Note: the PDK is modified. The flow below ran on IHP SG13G2 with a modified .lib file, in which the cells' delays, pin capacitances and power were randomly rescaled. The results are therefore not those of the original IHP SG13G2. The other PDK files (.lef, .gds, wire RC) are unchanged.

## src/rtl/mem_arbiter.sv

```systemverilog
// Round-robin arbiter and sequencer sharing one synchronous memory port between two
// requesters; one transaction in flight at a time (IDLE -> ISSUE -> [WAIT] -> RESP).
module mem_arbiter #(
  parameter int ADDR_W   = 16,
  parameter int DATA_W   = 16,
  parameter int READ_LAT = 1
) (
  input  logic              clock,
  input  logic              resetn,
  input  logic              req0,
  input  logic              we0,
  input  logic [ADDR_W-1:0] addr0,
  input  logic [DATA_W-1:0] wdata0,
  output logic              gnt0,
  output logic              ack0,
  input  logic              req1,
  input  logic              we1,
  input  logic [ADDR_W-1:0] addr1,
  input  logic [DATA_W-1:0] wdata1,
  output logic              gnt1,
  output logic              ack1,
  output logic [DATA_W-1:0] rdata,
  output logic              busy,
  output logic [ADDR_W-1:0] mem_addr,
  output logic [DATA_W-1:0] mem_dout,
  output logic              mem_wren,
  input  logic [DATA_W-1:0] mem_q,
  output logic [1:0]        dbg_state
);

  // Handshake: a requester raises reqN with weN/addrN/wdataN and keeps them until ackN.
  // The fields are captured at grant, so later changes (or dropping req) cannot disturb
  // the transaction; ackN is a single-cycle completion pulse, with rdata valid for reads.

  typedef enum logic [1:0] {
    IDLE  = 2'd0,
    ISSUE = 2'd1,
    WAIT  = 2'd2,
    RESP  = 2'd3
  } state_t;

  localparam logic [2:0] LAT = 3'(READ_LAT);

  state_t     state;
  logic       last_grant;
  logic       sel;
  logic       we_q;
  logic [2:0] wait_cnt;
  logic       pick1;

  assign dbg_state = state;

  // On a tie the requester that was not served last wins.
  always_comb begin
    pick1 = req1;
    if (req0 && req1) pick1 = ~last_grant;
  end

  always_ff @(posedge clock or negedge resetn) begin
    if (!resetn) begin
      state      <= IDLE;
      last_grant <= 1'b1;
      sel        <= 1'b0;
      we_q       <= 1'b0;
      wait_cnt   <= 3'd0;
      gnt0       <= 1'b0;
      gnt1       <= 1'b0;
      ack0       <= 1'b0;
      ack1       <= 1'b0;
      busy       <= 1'b0;
      rdata      <= '0;
      mem_addr   <= '0;
      mem_dout   <= '0;
      mem_wren   <= 1'b0;
    end else begin
      case (state)
        IDLE: begin
          mem_wren <= 1'b0;
          if (req0 || req1) begin
            sel        <= pick1;
            last_grant <= pick1;
            gnt0       <= ~pick1;
            gnt1       <= pick1;
            busy       <= 1'b1;
            mem_addr   <= pick1 ? addr1 : addr0;
            mem_dout   <= pick1 ? wdata1 : wdata0;
            mem_wren   <= pick1 ? we1 : we0;
            we_q       <= pick1 ? we1 : we0;
            state      <= ISSUE;
          end
        end
        ISSUE: begin
          mem_wren <= 1'b0;
          wait_cnt <= LAT;
          if (we_q) begin
            ack0  <= ~sel;
            ack1  <= sel;
            state <= RESP;
          end else begin
            state <= WAIT;
          end
        end
        WAIT: begin
          // Counter holds the number of cycles left until mem_q carries the read word.
          if (wait_cnt == 3'd1) begin
            rdata <= mem_q;
            ack0  <= ~sel;
            ack1  <= sel;
            state <= RESP;
          end else begin
            wait_cnt <= wait_cnt - 3'd1;
          end
        end
        RESP: begin
          ack0  <= 1'b0;
          ack1  <= 1'b0;
          gnt0  <= 1'b0;
          gnt1  <= 1'b0;
          busy  <= 1'b0;
          state <= IDLE;
        end
        default: state <= IDLE;
      endcase
    end
  end

endmodule

```

## config.mk

```make
export PLATFORM = ihp-sg13g2
export DESIGN_NAME = mem_arbiter
export DESIGN_NICKNAME = d
export VERILOG_FILES = /design/src/rtl/mem_arbiter.sv
export SDC_FILE = /design/constraint.sdc
export NUM_CORES = 1
export LEC_CHECK = 0
export ABC_AREA = 1
export BUFFER_PORTS_ARGS = -buffer_cell sg13g2_buf_2
export CAP_MARGIN = 15
export CELL_PAD_IN_SITES_DETAIL_PLACEMENT = 2
export CELL_PAD_IN_SITES_GLOBAL_PLACEMENT = 2
export CORE_MARGIN = 20
export CORE_UTILIZATION = 25
export DETAILED_ROUTE_END_ITERATION = 16
export GPL_ROUTABILITY_DRIVEN = 1
export GPL_TIMING_DRIVEN = 0
export LIB_FILES = /design/modified/sg13g2_stdcell_typ_1p20V_25C.lib
export PLACE_DENSITY = 0.73
export SYNTH_ARGS = -nofsm -noshare
export SYNTH_HDL_FRONTEND = slang
export SYNTH_SLANG_ARGS = --single-unit
```

## constraint.sdc

```tcl
create_clock -name clock -period 2 [get_ports clock]
set_input_delay 0.4 -clock clock [delete_from_list [all_inputs] [get_ports clock]]
set_output_delay 0.4 -clock clock [all_outputs]
set_load 0.005 [all_outputs]
```

## ihp-sg13g2_excerpts/config.mk

```make
# Excerpt of ihp-sg13g2/config.mk
# A value set with ?= is a default, which the design's own settings replace.
export DONT_USE_CELLS += \
sg13g2_lgcp_1 \
sg13g2_sighold \
sg13g2_slgcp_1 \
sg13g2_dfrbp_2
export MIN_ROUTING_LAYER    ?= Metal2
export MAX_ROUTING_LAYER    ?= Metal5
```

## ihp-sg13g2_excerpts/tech.lef

```lef
# Excerpt of ihp-sg13g2/lef/sg13g2_tech.lef
LAYER Metal1
  TYPE ROUTING ;
  DIRECTION HORIZONTAL ;
  PITCH 0.42 ;
  WIDTH 0.16 ;
END Metal1
LAYER Metal2
  TYPE ROUTING ;
  DIRECTION VERTICAL ;
  PITCH 0.48 ;
  WIDTH 0.20 ;
END Metal2
LAYER Metal3
  TYPE ROUTING ;
  DIRECTION HORIZONTAL ;
  PITCH 0.42 ;
  WIDTH 0.20 ;
END Metal3
LAYER Metal4
  TYPE ROUTING ;
  DIRECTION VERTICAL ;
  PITCH 0.48 ;
  WIDTH 0.20 ;
END Metal4
LAYER Metal5
  TYPE ROUTING ;
  DIRECTION HORIZONTAL ;
  PITCH 0.42 ;
  WIDTH 0.20 ;
END Metal5
# Excerpt of ihp-sg13g2/lef/sg13g2_stdcell.lef
SITE CoreSite
  CLASS CORE ;
  SIZE 0.48 BY 3.78 ;
END CoreSite
```

## ihp-sg13g2_excerpts/setRC.tcl

```tcl
# Excerpt of ihp-sg13g2/setRC.tcl
# kohm/um and pF/um, for estimates until the routed wires are extracted.
set_layer_rc -layer Metal2 -resistance 2.53519E-03 -capacitance 1.69121E-04
set_layer_rc -layer Metal3 -resistance 1.54329E-03 -capacitance 1.82832E-04
set_layer_rc -layer Metal4 -resistance 6.31424E-04 -capacitance 1.66454E-04
set_layer_rc -layer Metal5 -resistance 6.84051E-04 -capacitance 8.57431E-05
set_wire_rc -signal -resistance 2.07259E-03 -capacitance 1.73072E-04
set_wire_rc -clock -resistance 2.48603E-03 -capacitance 1.44812E-04
```

## ihp-sg13g2_excerpts/modified/cells.lib

```liberty
/* Modified .lib (not the original IHP SG13G2 values) */
/* Excerpt of the modified library that the flow read. It holds, for a selection of cell families,
   the type with the most instances after synthesis of the first run. Some cells of the worst setup
   path after synthesis of the first run are included. Delay tables are given for some arcs of that
   path, cut to the rows and columns near its slews and loads. The other tables are samples, cut to
   their first index points. Everything else is left out. */
/* /design/modified/sg13g2_stdcell_typ_1p20V_25C.lib (modified) */
library (sg13g2_stdcell_typ_1p20V_25C) {
  delay_model : table_lookup;
  capacitive_load_unit (1,pf);
  leakage_power_unit : "1pW";
  time_unit : "1ns";
  voltage_unit : "1V";
  nom_voltage : 1.2;
  power_lut_template (POWER_7x7ds1) {
    variable_1 : input_transition_time;
    variable_2 : total_output_net_capacitance;
  }
  lu_table_template (TIMING_DELAY_7x7ds1) {
    variable_1 : input_net_transition;
    variable_2 : total_output_net_capacitance;
  }
  power_lut_template (passive_POWER_7x1ds1) {
    variable_1 : input_transition_time;
  }
  cell (sg13g2_a21oi_1) {
    area : 9.072;
    cell_leakage_power : 91.5816;
    pin (Y) {
      direction : "output";
      function : "!((A1*A2)+B1)";
      max_capacitance : 0.3;
      timing () {
        related_pin : "A1";
        timing_sense : negative_unate;
        timing_type : combinational;
        cell_rise (TIMING_DELAY_7x7ds1) {
          index_1 ("0.0186, 0.0966");
          index_2 ("0.001, 0.0234, 0.039");
          values ( \
            "0.0661434, 0.251971, 0.378918", \
            "0.102433, 0.297738, 0.425283" \
          );
        }
      }
    }
    pin (A1) {
      direction : "input";
      capacitance : 0.00250155;
      rise_capacitance : 0.00247831;
      fall_capacitance : 0.00252479;
    }
    pin (A2) {
      direction : "input";
      capacitance : 0.00253108;
      rise_capacitance : 0.00256953;
      fall_capacitance : 0.00249262;
    }
    pin (B1) {
      direction : "input";
      capacitance : 0.00238898;
      rise_capacitance : 0.0024475;
      fall_capacitance : 0.00233047;
    }
  }
  cell (sg13g2_and2_1) {
    area : 9.072;
    cell_leakage_power : 143.114;
    pin (X) {
      direction : "output";
      function : "(A*B)";
      max_capacitance : 0.3;
      timing () {
        related_pin : "A";
        timing_sense : positive_unate;
        timing_type : combinational;
        cell_rise (TIMING_DELAY_7x7ds1) {
          index_1 ("0.0186, 0.0966");
          index_2 ("0.001, 0.0234");
          values ( \
            "0.0576788, 0.117521", \
            "0.0856839, 0.146373" \
          );
        }
      }
    }
    pin (A) {
      direction : "input";
      capacitance : 0.00282224;
      rise_capacitance : 0.00282425;
      fall_capacitance : 0.00282022;
    }
    pin (B) {
      direction : "input";
      capacitance : 0.00281509;
      rise_capacitance : 0.00287434;
      fall_capacitance : 0.00275584;
    }
  }
  cell (sg13g2_buf_1) {
    area : 7.2576;
    pin (X) {
      direction : "output";
      function : "A";
      max_capacitance : 0.3;
      timing () {
        related_pin : "A";
        timing_sense : positive_unate;
        timing_type : combinational;
        cell_rise (TIMING_DELAY_7x7ds1) {
          index_1 ("0.0186, 0.0966, 0.174");
          index_2 ("0.0234, 0.039");
          values ( \
            "0.130306, 0.179547", \
            "0.168628, 0.217949", \
            "0.19298, 0.242208" \
          );
        }
      }
    }
    pin (A) {
      direction : "input";
      capacitance : 0.00230866;
      rise_capacitance : 0.00233858;
      fall_capacitance : 0.00227873;
    }
  }
  cell (sg13g2_buf_2) {
    area : 9.072;
    cell_leakage_power : 177.914;
    pin (X) {
      direction : "output";
      function : "A";
      max_capacitance : 0.6;
      timing () {
        related_pin : "A";
        timing_sense : positive_unate;
        timing_type : combinational;
        cell_rise (TIMING_DELAY_7x7ds1) {
          index_1 ("0.0186, 0.0966");
          index_2 ("0.001, 0.0468, 0.078");
          values ( \
            "0.0633572, 0.142608, 0.192063", \
            "0.105664, 0.186137, 0.235537" \
          );
        }
      }
    }
    pin (A) {
      direction : "input";
      capacitance : 0.00267165;
      rise_capacitance : 0.00271626;
      fall_capacitance : 0.00262703;
    }
  }
  cell (sg13g2_dfrbpq_1) {
    area : 48.9888;
    cell_leakage_power : 714.722;
    pin (Q) {
      direction : "output";
      function : "IQ";
      max_capacitance : 0.3;
      timing () {
        related_pin : "CLK";
        timing_sense : non_unate;
        timing_type : rising_edge;
        cell_rise (TIMING_DELAY_7x7ds1) {
          index_1 ("0.0186, 0.0966, 0.174");
          index_2 ("0.001, 0.0234, 0.039");
          values ( \
            "0.171943, 0.243712, 0.291359", \
            "0.213271, 0.285672, 0.333447", \
            "0.241507, 0.313775, 0.361538" \
          );
        }
      }
    }
    pin (CLK) {
      direction : "input";
      capacitance : 0.00229883;
      rise_capacitance : 0.00246456;
      fall_capacitance : 0.00210549;
      internal_power () {
        rise_power (passive_POWER_7x1ds1) {
          index_1 ("0.0186, 0.0966, 0.174");
          values ( \
            "0.015576, 0.0150313, 0.0150685" \
          );
        }
      }
    }
    pin (D) {
      direction : "input";
      capacitance : 0.00117828;
      rise_capacitance : 0.00116991;
      fall_capacitance : 0.00118667;
    }
    pin (RESET_B) {
      direction : "input";
      capacitance : 0.00422193;
      rise_capacitance : 0.00423017;
      fall_capacitance : 0.00421506;
    }
    ff (IQ,IQN) {
      clear : "RESET_B'";
      clocked_on : "CLK";
      next_state : "D";
    }
  }
  cell (sg13g2_inv_1) {
    area : 5.4432;
    cell_leakage_power : 82.5342;
    pin (Y) {
      direction : "output";
      function : "!(A)";
      max_capacitance : 0.3;
      timing () {
        related_pin : "A";
        timing_sense : negative_unate;
        timing_type : combinational;
        cell_fall (TIMING_DELAY_7x7ds1) {
          index_1 ("0.0186, 0.0966");
          index_2 ("0.001, 0.0234");
          values ( \
            "0.0167024, 0.0606045", \
            "0.0333347, 0.098994" \
          );
        }
      }
      internal_power () {
        related_pin : "A";
        rise_power (POWER_7x7ds1) {
          index_1 ("0.0186, 0.0966");
          index_2 ("0.001, 0.0234, 0.039");
          values ( \
            "0.00249013, 0.00320215, 0.00319236", \
            "0.00248939, 0.00280579, 0.00293152" \
          );
        }
      }
    }
    pin (A) {
      direction : "input";
      capacitance : 0.00249468;
      rise_capacitance : 0.0025397;
      fall_capacitance : 0.00244967;
    }
  }
  cell (sg13g2_nand2_1) {
    area : 7.2576;
    cell_leakage_power : 68.2463;
    pin (Y) {
      direction : "output";
      function : "!(A*B)";
      max_capacitance : 0.3;
      timing () {
        related_pin : "A";
        timing_sense : negative_unate;
        timing_type : combinational;
        cell_fall (TIMING_DELAY_7x7ds1) {
          index_1 ("0.0186, 0.0966, 0.174");
          index_2 ("0.001, 0.0234, 0.039");
          values ( \
            "0.0337672, 0.139039, 0.210429", \
            "0.0592829, 0.185471, 0.257798", \
            "0.0736654, 0.225342, 0.302613" \
          );
        }
      }
    }
    pin (A) {
      direction : "input";
      capacitance : 0.00320338;
      rise_capacitance : 0.00324968;
      fall_capacitance : 0.00315708;
    }
    pin (B) {
      direction : "input";
      capacitance : 0.00330571;
      rise_capacitance : 0.00343659;
      fall_capacitance : 0.00317482;
    }
  }
  cell (sg13g2_nor2_1) {
    area : 7.2576;
    pin (Y) {
      direction : "output";
      function : "!(A+B)";
      max_capacitance : 0.3;
      timing () {
        related_pin : "B";
        timing_sense : negative_unate;
        timing_type : combinational;
        cell_rise (TIMING_DELAY_7x7ds1) {
          index_1 ("0.0186, 0.0966");
          index_2 ("0.001, 0.0234, 0.039");
          values ( \
            "0.0347348, 0.164526, 0.252817", \
            "0.0571519, 0.199124, 0.287513" \
          );
        }
      }
    }
    pin (A) {
      direction : "input";
      capacitance : 0.0026758;
      rise_capacitance : 0.00265072;
      fall_capacitance : 0.00270088;
    }
    pin (B) {
      direction : "input";
      capacitance : 0.00256877;
      rise_capacitance : 0.00263364;
      fall_capacitance : 0.0025039;
    }
  }
  cell (sg13g2_nor2b_1) {
    area : 9.072;
    cell_leakage_power : 131.561;
    pin (Y) {
      direction : "output";
      function : "!(A+!B_N)";
      max_capacitance : 0.3;
      internal_power () {
        related_pin : "B_N";
        rise_power (POWER_7x7ds1) {
          index_1 ("0.0186, 0.0966, 0.174");
          index_2 ("0.001, 0.0234");
          values ( \
            "0.00454047, 0.00471453", \
            "0.0044368, 0.00465958", \
            "0.00440209, 0.00460672" \
          );
        }
      }
    }
    pin (A) {
      direction : "input";
      capacitance : 0.00257266;
      rise_capacitance : 0.00263769;
      fall_capacitance : 0.00250763;
    }
    pin (B_N) {
      direction : "input";
      capacitance : 0.00199402;
      rise_capacitance : 0.00202059;
      fall_capacitance : 0.00196745;
    }
  }
  cell (sg13g2_nor3_1) {
    area : 9.072;
    pin (Y) {
      direction : "output";
      function : "!(A+B+C)";
      max_capacitance : 0.3;
      timing () {
        related_pin : "C";
        timing_sense : negative_unate;
        timing_type : combinational;
        cell_fall (TIMING_DELAY_7x7ds1) {
          index_1 ("0.0966, 0.174");
          index_2 ("0.001, 0.0234");
          values ( \
            "0.0464749, 0.117054", \
            "0.0586141, 0.150711" \
          );
        }
      }
    }
    pin (A) {
      direction : "input";
      capacitance : 0.00264966;
      rise_capacitance : 0.00261371;
      fall_capacitance : 0.0026856;
    }
    pin (B) {
      direction : "input";
      capacitance : 0.00265959;
      rise_capacitance : 0.00265113;
      fall_capacitance : 0.00266805;
    }
    pin (C) {
      direction : "input";
      capacitance : 0.00255091;
      rise_capacitance : 0.00261904;
      fall_capacitance : 0.00248278;
    }
  }
  cell (sg13g2_o21ai_1) {
    area : 9.072;
    cell_leakage_power : 163.366;
    pin (Y) {
      direction : "output";
      function : "!((A1+A2)*B1)";
      max_capacitance : 0.3;
      timing () {
        related_pin : "A2";
        timing_sense : negative_unate;
        timing_type : combinational;
        cell_rise (TIMING_DELAY_7x7ds1) {
          index_1 ("0.0186, 0.0966, 0.174");
          index_2 ("0.001, 0.0234, 0.039");
          values ( \
            "0.0555596, 0.205546, 0.307549", \
            "0.0835025, 0.239392, 0.34173", \
            "0.103115, 0.272455, 0.375209" \
          );
        }
      }
    }
    pin (A1) {
      direction : "input";
      capacitance : 0.0032704;
      rise_capacitance : 0.00336025;
      fall_capacitance : 0.00318055;
    }
    pin (A2) {
      direction : "input";
      capacitance : 0.00324038;
      rise_capacitance : 0.00342171;
      fall_capacitance : 0.00305905;
    }
    pin (B1) {
      direction : "input";
      capacitance : 0.00311334;
      rise_capacitance : 0.00320063;
      fall_capacitance : 0.00302605;
    }
  }
  cell (sg13g2_xnor2_1) {
    area : 14.5152;
    cell_leakage_power : 253.197;
    pin (Y) {
      direction : "output";
      function : "!(A^B)";
      max_capacitance : 0.3;
      timing () {
        related_pin : "A";
        timing_sense : non_unate;
        timing_type : combinational;
        cell_rise (TIMING_DELAY_7x7ds1) {
          index_1 ("0.0186, 0.0966");
          index_2 ("0.001, 0.0234");
          values ( \
            "0.0739787, 0.253524", \
            "0.111435, 0.297273" \
          );
        }
      }
    }
    pin (A) {
      direction : "input";
      capacitance : 0.00444121;
      rise_capacitance : 0.00446743;
      fall_capacitance : 0.00441499;
    }
    pin (B) {
      direction : "input";
      capacitance : 0.00401976;
      rise_capacitance : 0.00403659;
      fall_capacitance : 0.00400294;
    }
  }
}
```

(results with the modified .lib)
Cells and area after synthesis of the first run, for the excerpt's cell types
{ "synth_cell_usage": {"columns": ["cell", "count", "total_area_um2"], "rows": [
  ["inv_1", 96, 522.5],
  ["nor2b_1", 68, 616.9],
  ["dfrbpq_1", 62, 3037.3],
  ["nor2_1", 55, 399.2],
  ["nand2_1", 51, 370.1],
  ["nor3_1", 40, 362.9],
  ["o21ai_1", 22, 199.6],
  ["buf_2", 9, 81.6],
  ["buf_1", 6, 43.5],
  ["a21oi_1", 3, 27.2],
  ["and2_1", 2, 18.1],
  ["xnor2_1", 1, 14.5],
  ["other types (6)", 9, 105.2],
  ["total", 424, 5798.8]
]} }

Cell delays on the worst setup path before layout of the first run
Ideal clock, no wire load.
{ "synth_launch": {"path_type": "in2reg", "port_arrival_ns": 0.4000} }
{ "synth_arcs": {"columns": ["cell", "arc", "edges", "in_slew_ns", "output_load_pF", "cell_delay_ns"], "rows": [
  ["inv_1", "A -> Y", "rise -> fall", 0.0000, 0.0056, 0.0206],
  ["o21ai_1", "A2 -> Y", "fall -> rise", 0.0169, 0.0027, 0.0664],
  ["buf_2", "A -> X", "rise -> rise", 0.0621, 0.0212, 0.1222],
  ["buf_1", "A -> X", "rise -> rise", 0.0627, 0.0262, 0.1608],
  ["nor3_1", "C -> Y", "rise -> fall", 0.1301, 0.0025, 0.0571],
  ["nor2_1", "B -> Y", "fall -> rise", 0.0412, 0.0032, 0.0546],
  ["nand2_1", "A -> Y", "rise -> fall", 0.0488, 0.0012, 0.0446]
]} }
{ "synth_capture": {"arrival_ns": 0.9264, "required_time_ns": 1.8669, "setup_slack_ns": 0.9405} }

(results with the modified .lib)
==> results.yml, run 1 <==
clock_network:
  ctsResizeCount: 0
  insertion_delay_ns: 0.35
  cts.path.max_buffers: 2
  ctsHoldBuffers: 0
  clock-root-buffer: "buf_8"
  cts_htree_levels: 4
  cts_made_buffers: 17
  clkSinkCount: 62
  cts_post_setup_buffers_inserted: 0
  cts_tree: "done"
  clkTransAtPathRegs_ns: 0.03
worst_hold_path:
  whs_endpoint: "rdata[13]"
  hp-class: "in2reg"
  min_delay_path_depth: 3
  hp-start: "mem_q[13]"
setup_path:
  crit_path_top_delay_cell: "dfrbpq_1"
  cp.required_ns: 2.20
  crit_chain: "nor2_2, inv_2, nor2_2, buf_2, nand2_2, buf_4, buf_1, nor2b_1, inv_1, nand2_1"
  startpoint_type: "register"
  cp_max_fo: 8
  reg2reg_slack_ns: 0.63
  rr_startpoint: "dbg_state[1]"
  max_stage_delay_ns: 0.25
  worst-setup-path-type: "reg2reg"
  crit_path_frequent_cell: "nor2_2"
  cp-end-kind: "register"
  r2r_end: "mem_addr[4]"
  critPathTopFamily: "buffers and inverters"
  arrival_ns: 1.57
  path_buf_inv: 5
  r2r_cells: 10
global_route:
  grt_use_total: 0.0656
  grt_pass1_wl_um: 26500
  top_usage_layer: "Metal2"
  use_metal2: 0.175
  grtUsagemetal4: 0.000244
  grt_pass1_vias: 3539
  grt_max_degree: 17
  overflow: 0
  antenna_found_initial: 0
  gr-usage-metal3: 0.0966
floorplanning:
  design.die.area_um2: 37000
  rows: 39
  ioPinCount: 142
  dieHeight_um: 192
  core_um2: 22400
  start_util: 0.259
  nWellTaps: 0
  die_w_um: 192
logic_synthesis:
  synth_top_cell_area_share: 0.524
  yosysTopAreaCell: "dfrbpq_1"
  synth-seq-cells: 62
  syn_inst: 424
  synth_compound_area_frac: 0.0391
  synth_fp_nets: 510
  avgSynthCellArea_um2: 13.7
  synth-simple-area-share: 0.314
  synth-seq-area-share: 0.524
  synth_warnings: 1
  synth_area_leaders: "dfrbpq_1 52%, nor2b_1 11%, inv_1 9.0%"
  synth_mux_area_frac: 0
  synth_comb_area_leader: "simple AND/OR/NAND/NOR gates"
  synth_xor_area_frac: 0.00250
  netlist_area_um2: 5800
  synthFlopType: "dfrbpq_1"
  synth_cell_type_count: 18
route:
  wl_um: 17500
  dr_total_vias: 3042
  drt-wirelength-per-cell_um: 28.6
  drc: 0
  drt_iter0_drc: 136
  antenna_left: 0
  firstDrtPassIters: 4
  viasPerCell: 4.99
power_and_ir_drop:
  power_density_nw_per_um2: 916
  ir_worst_vdd_mv: 7.59
  p_leak_nw: 1110
  power_mw: 7.35
placement:
  place_hpwl_um: 14100
  gp_congestion: 0.547
  port_buffers: 141
  dpl.cell_count: 591
  dpl_cell_area_um2: 7270
outcome:
  status: "finished, violations left"
  violations: "fanout limit"
sta:
  rsz0062_at_grt: "no"
  fin_skew_ns: 0.0208
  drv_fanout: 1
  worst_pin_slew_ns: 0.283
  finalCritPeriodShare: 0.684
  tns_ns: 0
  fmaxAchievable_mhz: 731
  slew-limit-headroom: 0.887
  maxSlewViolCount: 0
  fin_crit_ns: 1.37
  setup_viol: 0
  finalHoldViolCount: 0
cells_and_area:
  finalInstanceArea_um2: 8030
  final_cells: 610
  fin_nets: 696
  layout-drive-gt1-share: 0.285
  final_core_util: 0.359
  final_cell_mix: "150 x buf_2, 98 x inv_1, 68 x nor2b_1"
  final_common_cell: "buf_2"
  diodes: 0
  areaGrowthSynthToFinish_pct: 38.4
job:
  cap_violations: 0
==> per-stage QoR <==
stage	hold WS, ns	setup slack (ns)
3_3_place_gp	0.295	0.424
6_report	0.235	0.633
5_1_grt	0.207	0.418
2_1_floorplan	0.293	0.941
3_5_place_dp	0.300	0.446
4_1_cts	0.221	0.582
==> registers in the layout, summed over array words and instances (netlist names), 2 cells and up <==
register and cells:
mem_addr 16, mem_dout 16, rdata 16, wait_cnt 3, dbg_state 2
==> power by group <==
part / internal (mW) / switching (mW) / total (mW)
logic: 0.932 / 0.835 / 1.77
registers: 3.49 / 0.175 / 3.67
clock network: 1.47 / 0.443 / 1.91
total: 5.90 / 1.45 / 7.35
==> metal layers <==
layer,wire length (um),part of all wire,vias to the layer above
Metal3,7250,0.42,20
Metal1,-,-,1671
Metal4,127,0.0073,0
Metal2,10100,0.58,1351
Metal5,0,0,-
==> kinds of logic after synthesis <==
logic type / after synthesis
flops: 62
xor+xnor: 1
buf+inv: 115
compound gates: 25
simple gates: 221
==> area by class of cell <==
class / count / area, um^2
Sequential cell: 62 / 3040
Fill cell: 1605 / 14300
Clock buffer: 17 / 749
Inverter: 97 / 530
Multi-Input combinational cell: 247 / 2060
Timing Repair Buffer: 167 / 1470
Buffer: 18 / 169
Clock inverter: 2 / 10.9
==> how the worst max path moves through the flow <==
| stage | startpoint | end | slack (ns) | cells after the start |
|---|---|---|---|---|
| 6_report | dbg_state[1] | mem_addr[4] | 0.63 | 10 |
| 5_1_grt | dbg_state[1] | mem_dout[13] | 0.42 | 10 |
| 4_1_cts | dbg_state[1] | mem_dout[10] | 0.58 | 10 |
| 3_5_place_dp | req1 | mem_dout[10] | 0.45 | 10 |
| 3_3_place_gp | resetn | mem_dout[13] | 0.42 | 1 |
| 2_1_floorplan | req0 | mem_addr[10] | 0.94 | 7 |
==> worst reg2reg max path, stage delays in order (launching register included) <==
cell      delay, ns
dfrbpq_1       0.25
nor2_2         0.11
inv_2          0.08
nor2_2         0.05
buf_2          0.14
nand2_2        0.13
buf_4          0.13
buf_1          0.17
nor2b_1        0.08
inv_1          0.04
nand2_1        0.05
==> synth_stat cells, types with 2 or more instances <==
cell,number
buf_1,6
nor2_1,55
a21oi_1,3
dfrbpq_1,62
and2_1,2
nand2_1,51
nor2_2,2
o21ai_1,22
nor3_1,40
nor2b_1,68
inv_1,96
buf_2,9
buf_4,3
No activity file was read; power rests on OpenSTA's default activity.
==> run 2: changes to the inputs <==
Clock period 2 ns to 1.45 ns, I/O delays scaled along.
(results with the modified .lib)
==> run 2 against run 1 <==
  * The run still ends with fanout limit unresolved
  * Non-clock buffer count is 1 higher
  * Cell count is 0.16% higher
  * Sequential power is 38% higher
  * First-iteration DRC count is 2.2% lower
==> results.yml, run 2 (synthesis gave the netlist of run 1 again) <==
setup_path:
  startpoint_type: "register"
  cp.required_ns: 1.65
  arrival_ns: 1.50
  cp-end-kind: "register"
  worst-setup-path-type: "reg2reg"
  cp_max_fo: 8
clock_network:
  cts_made_buffers: 17
  clkTransAtPathRegs_ns: 0.03
  insertion_delay_ns: 0.35
  clkSinkCount: 62
  cts.path.max_buffers: 2
  clock-root-buffer: "buf_8"
  ctsHoldBuffers: 0
  cts_tree: "done"
  cts_htree_levels: 4
global_route:
  grt_pass1_vias: 3539
  grt_use_total: 0.0656
  grt_pass1_wl_um: 26500
  overflow: 0
  antenna_found_initial: 0
  grt_max_degree: 17
route:
  viasPerCell: 5.00
  firstDrtPassIters: 4
  drt-wirelength-per-cell_um: 28.6
  drc: 0
  drt_iter0_drc: 133
  antenna_left: 0
  wl_um: 17500
  dr_total_vias: 3053
cells_and_area:
  fin_nets: 697
  num-fill-cells: 1604
  final_cell_mix: "154 x buf_2, 98 x inv_1, 68 x nor2b_1"
  areaGrowthSynthToFinish_pct: 38.8
  final_cells: 611
  layout-drive-gt1-share: 0.295
  diodes: 0
  final_common_cell: "buf_2"
  reg_top3: "mem_addr (16), mem_dout (16), rdata (16)"
  final_core_util: 0.360
placement:
  port_buffers: 141
  dpl.cell_count: 591
  gp_congestion: 0.547
  place_hpwl_um: 14100
sta:
  fin_crit_ns: 1.30
  finalCritPeriodShare: 0.900
  maxSlewViolCount: 0
  whs_ns: 0.126
  rsz0062_at_grt: "no"
  worst_pin_slew_ns: 0.292
  finalHoldViolCount: 0
  setup_viol: 0
  tns_ns: 0
  drv_fanout: 1
  fin_skew_ns: 0.0188
  fmaxAchievable_mhz: 767
  slew-limit-headroom: 0.884
power_and_ir_drop:
  p_seq_frac: 0.498
  pwr-share-comb: 0.242
  power_density_nw_per_um2: 1260
  clkPwrFrac: 0.260
  p_leak_nw: 1110
  power_mw: 10.2
  cellInternalPower_mw: 8.16
  power_switching_mw: 2.01
  ir_worst_vdd_mv: 14.4
  p_sw_frac: 0.198
worst_hold_path:
  hp-class: "in2reg"
outcome:
  status: "finished, violations left"
  violations: "fanout limit"
floorplanning:
  design.die.area_um2: 37000
  start_util: 0.259
  dieHeight_um: 192
  ioPinCount: 142
  nWellTaps: 0
  rows: 39
  core_um2: 22400
  die_w_um: 192
job:
  cap_violations: 0
==> run 2: cell types whose count changed in the layout (fill, tap and decap cells not counted), sizes merged <==
cell	before	now
buf	202	203
==> run 2: metrics by stage <==
stage,instance area (um^2),setup WS [ns]
2_1_floorplan,5800,0.501
3_3_place_gp,7080,-0.0164
3_5_place_dp,7270,0.00636
4_1_cts,8030,0.0324
5_1_grt,8050,0.0123
6_report,8050,0.145
==> run 2: timing repair <==
item | CTS | global route
setup endpoints to repair | 0 | 35
resized for setup | 0 | 7
setup buffers | 0 | 1
==> run 2: layout make-up <==
cell class | instances | area [um^2] | area share
flip-flops and latches | 62 | 3040 | 0.378
multi-input cells | 247 | 2060 | 0.256
repair buffers | 168 | 1480 | 0.184
clock buffers | 17 | 749 | 0.0931
inverters | 97 | 530 | 0.0658
plain buffers | 18 | 174 | 0.0216
clock inverters | 2 | 10.9 | 0.00135
==> run 2: metal layers <==
metal	part of all wire	track usage	wire [um]
Metal5	0	0	0
Metal4	0.0075	0.000244	131
Metal3	0.41	0.0966	7240
Metal2	0.58	0.175	10100
==> run 2: final timing paths <==
check / startpoint / to / slack [ns] / depth (start not counted)
min: mem_q[13] / rdata[13] / 0.13 / 3
min in group asynchronous: resetn / rdata[6] / 0.39 / 2
max reg2reg: wait_cnt[0] / rdata[9] / 0.15 / 8
max: wait_cnt[0] / rdata[9] / 0.15 / 8
max in group asynchronous: resetn / rdata[7] / 0.72 / 3
min reg2reg: rdata[11] / rdata[11] / 0.31 / 2
==> run 2: power groups by stage <==
stage	Combinational (mW)	Clock (mW)	Sequential (mW)
final	2.46	2.64	5.07
after global routing	2.81	2.79	5.14
after CTS	2.52	2.69	5.08
after detailed placement	2.51	0	5.10
after global placement	2.35	0	5.07
after floorplan	1.23	0	5.07
==> run 2: critical path: stages (launching register included) <==
cell and delay (ns):
dfrbpq_1 0.23, inv_1 0.07, nor3_1 0.16, and2_1 0.11
buf_2 0.10, buf_2 0.10, buf_1 0.21, nand2_1 0.12
o21ai_1 0.05
==> run 3: changes to the inputs <==
Settings changed: MAX_ROUTING_LAYER set to Metal4.
Clock period 1.45 ns to 1.35 ns, I/O delays scaled along.
(results with the modified .lib)
==> run 3 against run 2 <==
  * The run still ends with fanout limit unresolved
  * Power rose by 8.0%
  * Core utilization grew 0.22 points
  * Register-to-register slack hardly changed
  * Largest cell class unchanged
  * Critical path depth unchanged
  * Clock-buffer cell count is the same
  * Wire length up 0.20%
  * First-iteration DRC count is 11% lower
  * Largest power group unchanged
  * Combinational power rose by 8.9%
  * Sequential share of layout area decreased by 0.21 points
  * Worst setup slack better by 0.0061 ns
  * Non-clock buffer count rose by 1
  * Final area grew 0.61%
==> results.yml, run 3 (synthesis gave the netlist of run 1 again) <==
sta:
  rsz0062_at_grt: "yes"
  maxSlewViolCount: 0
  slew-limit-headroom: 0.885
  whs_ns: 0.106
  fmaxAchievable_mhz: 834
  setup_viol: 0
  fin_skew_ns: 0.0222
  worst_pin_slew_ns: 0.288
  fin_crit_ns: 1.20
  finalCritPeriodShare: 0.888
  finalHoldViolCount: 0
  drv_fanout: 1
floorplanning:
  rows: 39
  design.die.area_um2: 37000
  nWellTaps: 0
  dieHeight_um: 192
  die_w_um: 192
  ioPinCount: 142
  start_util: 0.259
  core_um2: 22400
outcome:
  violations: "fanout limit"
  status: "finished, violations left"
setup_path:
  path_buf_inv: 4
  crit_path_top_delay_cell: "dfrbpq_2"
  crit_chain: "inv_1, nor2_1, and2_1, buf_2, buf_2, buf_2, nand2_1, o21ai_1"
  arrival_ns: 1.39
  crit_path_frequent_cell: "buf_2"
  startpoint_type: "register"
  cp-end-kind: "register"
  worst-setup-path-type: "reg2reg"
  max_stage_delay_ns: 0.24
  cp_max_fo: 8
  critPathTopFamily: "buffers and inverters"
  cp.required_ns: 1.54
worst_hold_path:
  hp-class: "in2reg"
global_route:
  overflow: 0
  antenna_found_initial: 0
  grt_max_degree: 17
  grt_pass1_vias: 3575
  grt_use_total: 0.0908
  grt_pass1_wl_um: 26500
power_and_ir_drop:
  pwr-share-comb: 0.245
  clkPwrFrac: 0.259
  cellInternalPower_mw: 8.81
  ir_worst_vdd_mv: 15.6
  p_seq_frac: 0.497
  power_switching_mw: 2.17
  p_sw_frac: 0.198
  p_leak_nw: 1110
  power_density_nw_per_um2: 1350
clock_network:
  cts_htree_levels: 4
  clock-root-buffer: "buf_8"
  clkTransAtPathRegs_ns: 0.03
  cts_made_buffers: 17
  cts_tree: "done"
  ctsHoldBuffers: 0
  cts.path.max_buffers: 2
  clkSinkCount: 62
  insertion_delay_ns: 0.35
cells_and_area:
  final_common_cell: "buf_2"
  final_cell_mix: "154 x buf_2, 98 x inv_1, 68 x nor2b_1"
  final_cells: 612
  areaGrowthSynthToFinish_pct: 39.7
  final_core_util: 0.362
  diodes: 0
  layout-drive-gt1-share: 0.304
  fin_nets: 698
  reg_top3: "mem_addr (16), mem_dout (16), rdata (16)"
route:
  drt_iter0_drc: 119
  viasPerCell: 4.99
  dr_total_vias: 3051
  firstDrtPassIters: 4
  wl_um: 17500
  drt-wirelength-per-cell_um: 28.6
  drc: 0
  antenna_left: 0
placement:
  place_hpwl_um: 14100
  dpl.cell_count: 591
  gp_congestion: 0.681
  port_buffers: 141
job:
  cap_violations: 0
run 3: cell count changes in the layout (fill, tap and decap cells not counted), sizes merged:
cell and delta:
buf +1
run 3: cell type report:
type | instances | area [um^2]
fill | 1603 | 14300
sequential | 62 | 3040
multi-input combinational | 247 | 2070
timing repair buffer | 169 | 1520
clock buffer | 17 | 749
inverter | 97 | 533
buffer | 18 | 174
clock inverter | 2 | 10.9
run 3: path summary, 6_finish.rpt:
path | start | to | slack (ns) | cells after the start
setup reg to reg | dbg_state[1] | rdata[5] | 0.15 | 8
setup / recovery | dbg_state[1] | rdata[5] | 0.15 | 8
hold reg to reg | rdata[11] | rdata[11] | 0.31 | 2
hold / removal | mem_q[13] | rdata[13] | 0.11 | 3
max in group asynchronous | resetn | rdata[7] | 0.65 | 3
min in group asynchronous | resetn | rdata[6] | 0.36 | 2
run 3: layer usage:
metal | global-route usage | wire [um]
Metal3 | 0.0968 | 7300
Metal5 | - | 0
Metal2 | 0.173 | 10100
Metal4 | 0.000244 | 74
run 3: power by group through the flow:
stage	Combinational [mW]	Sequential (mW)	Clock [mW]
floorplan	1.32	5.44	0
global placement	2.53	5.45	0
detailed placement	2.70	5.48	0
CTS	2.72	5.45	2.89
global route	3.06	5.52	2.99
finish	2.68	5.45	2.84
run 3: worst register-to-register path: cells and delay by family, from the launching register on:
kind | cells | stage delay, ns
buf+inv | 4 | 0.42
simple gates | 3 | 0.32
flops | 1 | 0.24
compound gates | 1 | 0.05
run 3: what timing repair did:
item                                    CTS  global route
hold endpoints to repair                  0             0
resized for setup                         4            14
setup buffers                             0             2
pin swaps                                 1             0
endpoints found under the setup margin   24            39
run 3: stage by stage:
stage	setup WS, ns	total power [mW]	TNS (ns)	area [um^2]
finish	0.151	11.0	0	8100
global route	-0.00962	11.6	-0.0121	8100
CTS	0.000216	11.1	0	8030
detailed placement	-0.0736	8.17	-1.20	7270
global placement	-0.0964	7.98	-4.43	7080
floorplan	0.401	6.77	0	5800
